<file path="config.mk">
export PLATFORM = ihp-sg13g2
export DESIGN_NAME = register_file_flat
export DESIGN_NICKNAME = d
export VERILOG_FILES = /design/src/rtl/register_file_if.sv /design/src/rtl/register_file.sv /design/src/flat_wrapper.sv
export SDC_FILE = /design/constraint.sdc
export NUM_CORES = 2
export LEC_CHECK = 0
export BUFFER_PORTS_ARGS = -buffer_cell sg13g2_buf_2
export CAP_MARGIN = 0
export CORE_UTILIZATION = 40
export DETAILED_ROUTE_END_ITERATION = 8
export PLACE_DENSITY = 0.63
export REMOVE_ABC_BUFFERS = 1
export SETUP_SLACK_MARGIN = 0.2
export SLEW_MARGIN = 25
export SYNTH_ARGS = -nofsm -noshare
export SYNTH_HDL_FRONTEND = slang
export SYNTH_SLANG_ARGS = --single-unit
</file>
<file path="constraint.sdc">
create_clock -name clock -period 42 [get_ports clock]
set_clock_uncertainty 0.1 [all_clocks]
set_input_delay 4.2 -clock clock [delete_from_list [all_inputs] [get_ports clock]]
set_output_delay 4.2 -clock clock [all_outputs]
set_load 0.05 [all_outputs]
</file>
<file path="src/rtl/register_file_if.sv">
// Register file access bus: decode/writeback side (master) to register array (slave).
interface register_file_if #(
   parameter int unsigned DATA_WIDTH = 32,
   parameter int unsigned ADDR_WIDTH = 5
);
   logic                  RegWrite;
   logic [ADDR_WIDTH-1:0] Read_Reg1;
   logic [ADDR_WIDTH-1:0] Read_Reg2;
   logic [ADDR_WIDTH-1:0] Write_Reg;
   logic [DATA_WIDTH-1:0] writeData;
   logic [DATA_WIDTH-1:0] Read_Data1;
   logic [DATA_WIDTH-1:0] Read_Data2;

   modport master (
      output RegWrite, Read_Reg1, Read_Reg2, Write_Reg, writeData,
      input  Read_Data1, Read_Data2
   );

   modport slave (
      input  RegWrite, Read_Reg1, Read_Reg2, Write_Reg, writeData,
      output Read_Data1, Read_Data2
   );
endinterface

</file>
<file path="src/rtl/register_file.sv">
// 32 x 32 register file: two combinational read ports, one synchronous write port,
// register 0 hardwired to zero, asynchronous active-high clear.
module register_file #(
   parameter int unsigned DATA_WIDTH = 32,
   parameter int unsigned ADDR_WIDTH = 5
) (
   input logic                clock,
   input logic                rst,
   register_file_if.slave     rf
);
   localparam int unsigned DEPTH = 2 ** ADDR_WIDTH;

   logic [DATA_WIDTH-1:0] regs [DEPTH];
   logic                  wr_en_c;

   // Writes to address 0 are dropped so entry 0 never leaves its reset value.
   assign wr_en_c = rf.RegWrite && (rf.Write_Reg != '0);

   // Register array: cleared asynchronously by rst, written on the rising clock edge.
   always_ff @(posedge clock or posedge rst) begin
      if (rst) begin
         for (int i = 0; i < int'(DEPTH); i++) begin
            regs[i] <= '0;
         end
      end else if (wr_en_c) begin
         regs[rf.Write_Reg] <= rf.writeData;
      end
   end

   // Combinational reads with no write bypass; address 0 forced to zero.
   always_comb begin
      rf.Read_Data1 = '0;
      rf.Read_Data2 = '0;
      if (rf.Read_Reg1 != '0) rf.Read_Data1 = regs[rf.Read_Reg1];
      if (rf.Read_Reg2 != '0) rf.Read_Data2 = regs[rf.Read_Reg2];
   end
endmodule

</file>
<file path="src/flat_wrapper.sv">
// flat-port wrapper written by rule: the top's interface ports become plain ports
module register_file_flat 
#(
   parameter int unsigned DATA_WIDTH = 32,
   parameter int unsigned ADDR_WIDTH = 5
)
  (clock, rst, rf_RegWrite, rf_Read_Reg1, rf_Read_Reg2, rf_Write_Reg, rf_writeData, rf_Read_Data1, rf_Read_Data2);
  register_file_if #(.DATA_WIDTH(DATA_WIDTH), .ADDR_WIDTH(ADDR_WIDTH)) rf_i ();
  input logic clock;
  input logic rst;
  input wire logic [$bits(rf_i.RegWrite)-1:0] rf_RegWrite;
  input wire logic [$bits(rf_i.Read_Reg1)-1:0] rf_Read_Reg1;
  input wire logic [$bits(rf_i.Read_Reg2)-1:0] rf_Read_Reg2;
  input wire logic [$bits(rf_i.Write_Reg)-1:0] rf_Write_Reg;
  input wire logic [$bits(rf_i.writeData)-1:0] rf_writeData;
  output wire logic [$bits(rf_i.Read_Data1)-1:0] rf_Read_Data1;
  output wire logic [$bits(rf_i.Read_Data2)-1:0] rf_Read_Data2;
  assign rf_i.RegWrite = rf_RegWrite;
  assign rf_i.Read_Reg1 = rf_Read_Reg1;
  assign rf_i.Read_Reg2 = rf_Read_Reg2;
  assign rf_i.Write_Reg = rf_Write_Reg;
  assign rf_i.writeData = rf_writeData;
  assign rf_Read_Data1 = rf_i.Read_Data1;
  assign rf_Read_Data2 = rf_i.Read_Data2;
  register_file #(.DATA_WIDTH(DATA_WIDTH), .ADDR_WIDTH(ADDR_WIDTH)) u_core (.clock(clock), .rst(rst), .rf(rf_i));
endmodule
</file>
== Word level (Yosys, flattened, before mapping) ==
Index checks and enable logic that the tools add are counted.

* Register bits: 1024
* Input bits: 50

* Reduce and logical (&&, ||, !) cells: 5
* Mux-type cells: 11
* $lt $le $gt $ge: 4
* Bitwise operators: 3

{| class="wikitable"
|+ Operators by type and width
! operator !! number
|-
| 1024-bit bitwise mux || 1
|-
| 32-bit binary-select mux with 5-bit select || 2
|-
| 32-bit two-way mux || 7
|-
| 32-bit demux with 5-bit select || 1
|-
| 6-bit greater-or-equal comparator (second input constant) || 3
|-
| 5-bit NOT with 6-bit output || 3
|-
| 5-bit nonzero test || 3
|-
| 6-bit by 1-bit < comparator with 1-bit output (second input constant) || 1
|-
| 1-bit logical AND || 2
|}

== Logic depth before layout (Yosys ltp) ==
* Word-level depth: 6
* Depth in mapped cells: 9
* Depth with buffers taken out: 5

== Worst setup path after synthesis ==
Ideal clock, no wire load.

* Kind: input to output
* From: input port rf_Read_Reg1[1]
* To: output port rf_Read_Data1[10]
* Path buffers: 4
* Path slack: 32.378 ns
* Arrival: 5.322 ns
* Stages on the path: 7
* Required time: 37.700 ns
* Cell sequence: buf_8 buf_16 buf_8 buf_8 mux4_1 a21oi_1 a221oi_1

* Word-level cells in the longest chain between the ends: 5

{| class="wikitable"
|+ Ends and longest elaborated chain
! what !! line !! source
|-
| from (decl) || flat_wrapper.sv:12 || <nowiki>input wire logic [$bits(rf_i.Read_Reg1)-1:0] rf_Read_Reg1;</nowiki>
|-
| 5-bit NOT with 6-bit output (not written as such) || register_file.sv:34 || <nowiki>if (rf.Read_Reg1 != '0) rf.Read_Data1 = regs[rf.Read_Reg1];</nowiki>
|-
| 32-bit binary-select mux with 5-bit select || register_file.sv:34 ||
|-
| 32-bit two-way mux (not written as such) (2 in a row) || register_file.sv:34 ||
|-
| 32-bit two-way mux * || register_file.sv:34 ||
|-
| to (decl) || flat_wrapper.sv:16 || <nowiki>output wire logic [$bits(rf_i.Read_Data1)-1:0] rf_Read_Data1;</nowiki>
|}

Every way passes the cells marked *; elsewhere a longest branch is shown, timed or not. The select of a mux whose other input is x is not followed.

== Worst setup path in the final report ==
* From: input port rf_Read_Reg1[0]
* To: output port rf_Read_Data1[18]

Same word-level chain as after synthesis.

==> flow_summary.rst <==
.. list-table::
   :header-rows: 1

   * - Metric
     - Value
   * - Outcome
     - complete, but fails checks
   * - Violated checks
     - fanout limit
   * - Setup TNS Final
     - 0 ns
   * - Grt ovf
     - 0
   * - Global-route wire length before repair
     - 343000 um
   * - Antenna violations before repair
     - 2
   * - Final Wtd Congestion
     - 0.477
   * - Total length of routed Metal4 wires
     - 6570 um
   * - Via count of the first global-routing pass
     - 37352
   * - Cell count of the worst hold path
     - 1
   * - Synth-to-layout area growth
     - 6.13%
   * - Horizontal die dimension
     - 538 um
   * - Yosys warning total
     - 1
   * - Number of hold-slack violations in the final timing report
     - 0
   * - Combinational cell fraction of total power
     - 0.130
   * - Max-slew headroom at the worst pin
     - 0.482
   * - Cell Area, Synth
     - 101000 um^2
   * - Largest regs
     - u_core.regs (992)
   * - Seq/Total Area, Yosys
     - 0.480
   * - Aggregate routed wire length
     - 244000 um
   * - Cts bufs inserted
     - 173
   * - Setup slack on the worst flop-to-flop path
     - 41.44 ns
   * - Highest attainable clock frequency
     - 81.9 MHz
   * - Max-fanout violation count
     - 1
   * - Total track usage
     - 0.106
   * - Clock slew at the register clock pins of the worst setup and hold paths
     - 0.02 ns
   * - Min Tclk post-route
     - 12.21 ns
   * - HPWL after detailed placement
     - 180000 um
   * - Net Switching
     - 559 uW
   * - FP Rows
     - 132
   * - Fraction of layout cells with a size suffix above 1
     - 0.0795
   * - Pin count of the biggest net entering global routing
     - 17
   * - Fill cell instance count of the final layout
     - 13939
   * - Core area
     - 251000 um^2
   * - Most frequent cells after synthesis
     - mux2_1 (1148), dfrbpq_1 (992), mux4_1 (405), buf_8 (176), o21ai_1 (149)
   * - Reg-to-reg endpoint
     - u_core.regs[244]
   * - Beginning of the worst register-to-register path
     - u_core.regs[244]
   * - Clock tree root driver cell
     - buf_16
   * - Number of flip-flops and latches in the synthesized netlist
     - 992
   * - Height of the chip
     - 538 um
   * - Worst setup path class
     - in2out
   * - Internal portion of total power
     - 2.35 mW
   * - Metal3 Wirelength
     - 122000 um
   * - Cell area after layout
     - 107000 um^2
   * - Flip-flop count of the largest register, all copies and words added
     - 992
   * - Resized cells post-CTS
     - 0
   * - Peak supply drop
     - 0.000733 V
   * - Switching power share of the total
     - 0.191
   * - Area share of the largest cell type after synthesis
     - 0.480
   * - Max Slew Vio Count
     - 0
   * - Clock network latency to the later pin of the worst-skew pair
     - 0.41 ns
   * - Distinct cell type count after synthesis
     - 35
   * - Cells taking the most area after synthesis
     - dfrbpq_1 (48%), mux2_1 (21%), mux4_1 (15%), buf_8 (4.1%), a22oi_1 (1.5%)
   * - Total number of clock tree sinks
     - 992
   * - Number of maximum-capacitance violations
     - 0
   * - Cell taking the most area after synthesis
     - dfrbpq_1
   * - Detailed-router iteration count before antenna repair
     - 5
   * - Dominant register cell in the synthesized netlist
     - dfrbpq_1
   * - Sum of routed wire segments on Metal2
     - 116000 um
   * - Number of cells on the worst reg-to-reg path
     - 1
   * - RSZ-0062 raised after global routing
     - false
   * - Worst setup SP type
     - primary input
   * - Number of antenna-violating nets in the routed design
     - 0
   * - Non-filler cells, final
     - 4405
   * - CTS Hold Bufs
     - 0
   * - Number of buffers added for setup after CTS
     - 0
   * - Source of the worst hold timing path
     - u_core.regs[343]
   * - Leading cell type by number of instances after synthesis
     - mux2_1
   * - Maximum net fanout on the critical path
     - 8
   * - Post-detailed-route wirelength per cell
     - 55.5 um
   * - Data arrival at the endpoint of the critical path
     - 7.91 ns
   * - Hold_ws
     - 0.226 ns
   * - Power share of the clock group
     - 0.318
   * - Placed cell area
     - 99400 um^2
   * - Cell area power density
     - 27.2 nW/um^2
   * - Number of buffers added on ports
     - 113
   * - Count of vias placed by the detailed router
     - 35268
   * - DR iter-0 viols
     - 2202
   * - Worst hold path class
     - reg2reg
   * - Nets@finish
     - 4453
   * - Max Root-Sink Buffers
     - 4
   * - Die area
     - 290000 um^2
   * - Mapped Avg Cell Area
     - 26.0 um^2
   * - Most flops, register
     - u_core.regs
   * - Tapcells
     - 0
   * - Starting density of the core
     - 0.404
   * - Category of the worst setup path capture point
     - output pin
   * - Num ports
     - 114
   * - Via count normalized by instance count
     - 8.01
   * - Setup violations, final
     - 0
   * - Number of DRC violations after detailed routing
     - 0
   * - Sequential share of power
     - 0.552
   * - Measured slew at the worst slew-check pin
     - 1.30 ns
   * - Required arrival time at the worst endpoint
     - 37.70 ns
   * - Maximum level of the CTS H-tree
     - 5
   * - Leakage component of the power
     - 9790 nW
   * - Diodes inserted
     - 0
   * - Clock tree from TritonCTS
     - done
   * - Instance count of the mapped netlist
     - 3889
   * - Placed Cells incl. Taps
     - 4228
   * - Hold endpoint
     - u_core.regs[343]
   * - Crit share post-route
     - 0.291
[layout make-up]
class	instances	area (um^2)	area share
Sequential cell	992	48600	0.452
Multi-Input combinational cell	2401	44600	0.415
Clock buffer	177	8030	0.0747
Timing Repair Buffer	823	6180	0.0575
Inverter	12	92.5	0.000861
[kinds of logic (layout without fill, tap and decap cells)]
family	count (synthesis)	after routing	synth area share
AO/OA/AOI/OAI	398	398	0.0409
buffers and inverters	496	1012	0.0799
flip-flops	992	992	0.480
multiplexers	1576	1576	0.363
AND/OR/NAND/NOR	427	427	0.0366
[cells in the final DEF, fill, tap and decap left out, types with 8 or more instances in the layout]
cell,instances
nor2_2,15
buf_1,710
mux4_1,405
nand3_1,31
and2_1,25
buf_2,113
nor2b_1,8
a22oi_1,137
mux2_1,1148
mux2_2,23
buf_16,177
nand2_1,133
nor3_1,13
nor2_1,52
o21ai_1,149
nand4_1,14
dfrbpq_1,992
nand2b_1,110
a221oi_1,51
a21oi_1,59
[through the flow]
stage | total power [mW] | utilization | worst slack [ns]
floorplan | 1.95 | - | 20.88
detailed placement | 2.00 | 0.397 | 29.81
finish | 2.92 | 0.429 | 29.79
CTS | 2.91 | 0.429 | 29.83
global route | 2.99 | 0.429 | 29.64
global placement | 1.99 | 0.397 | 29.89
[critical path, stage by stage]
cell and delay [ns]:
buf_2 0.14, buf_1 0.29, buf_1 0.30, buf_1 0.28, buf_1 0.27, buf_1 0.35, buf_1 0.36, buf_1 0.38
buf_1 0.36, mux4_1 0.32, mux2_1 0.12, a221oi_1 0.16, a221oi_1 0.11, buf_2 0.23
[worst max path at each step]
stage | cells past startpoint | endpoint | from | slack (ns)
2_1_floorplan | 1 | u_core.regs[0] | rst | 20.88
3_3_place_gp | 14 | rf_Read_Data1[18] | rf_Read_Reg1[0] | 29.89
3_5_place_dp | 14 | rf_Read_Data1[18] | rf_Read_Reg1[0] | 29.81
4_1_cts | 14 | rf_Read_Data1[18] | rf_Read_Reg1[0] | 29.83
5_1_grt | 14 | rf_Read_Data1[18] | rf_Read_Reg1[0] | 29.64
6_report | 14 | rf_Read_Data1[18] | rf_Read_Reg1[0] | 29.79
[power by group through the flow]
| stage | clock, mW | combinational (mW) | sequential, mW |
|---|---|---|---|
| floorplan | 0 | 0.276 | 1.67 |
| global placement | 0 | 0.375 | 1.62 |
| detailed placement | 0 | 0.378 | 1.62 |
| CTS | 0.919 | 0.380 | 1.61 |
| global route | 0.954 | 0.407 | 1.63 |
| finish | 0.929 | 0.380 | 1.61 |
[metal layers]
| metal | global-route usage | share of wire | vias to the layer above |
|---|---|---|---|
| Metal4 | 0.00312 | 0.027 | 37 |
| Metal1 | - | - | 16904 |
| Metal2 | 0.233 | 0.47 | 17555 |
| Metal5 | 0.0000819 | 0.0011 | - |
| Metal3 | 0.193 | 0.50 | 772 |
Note: power is estimated with default switching activity, not from simulation.
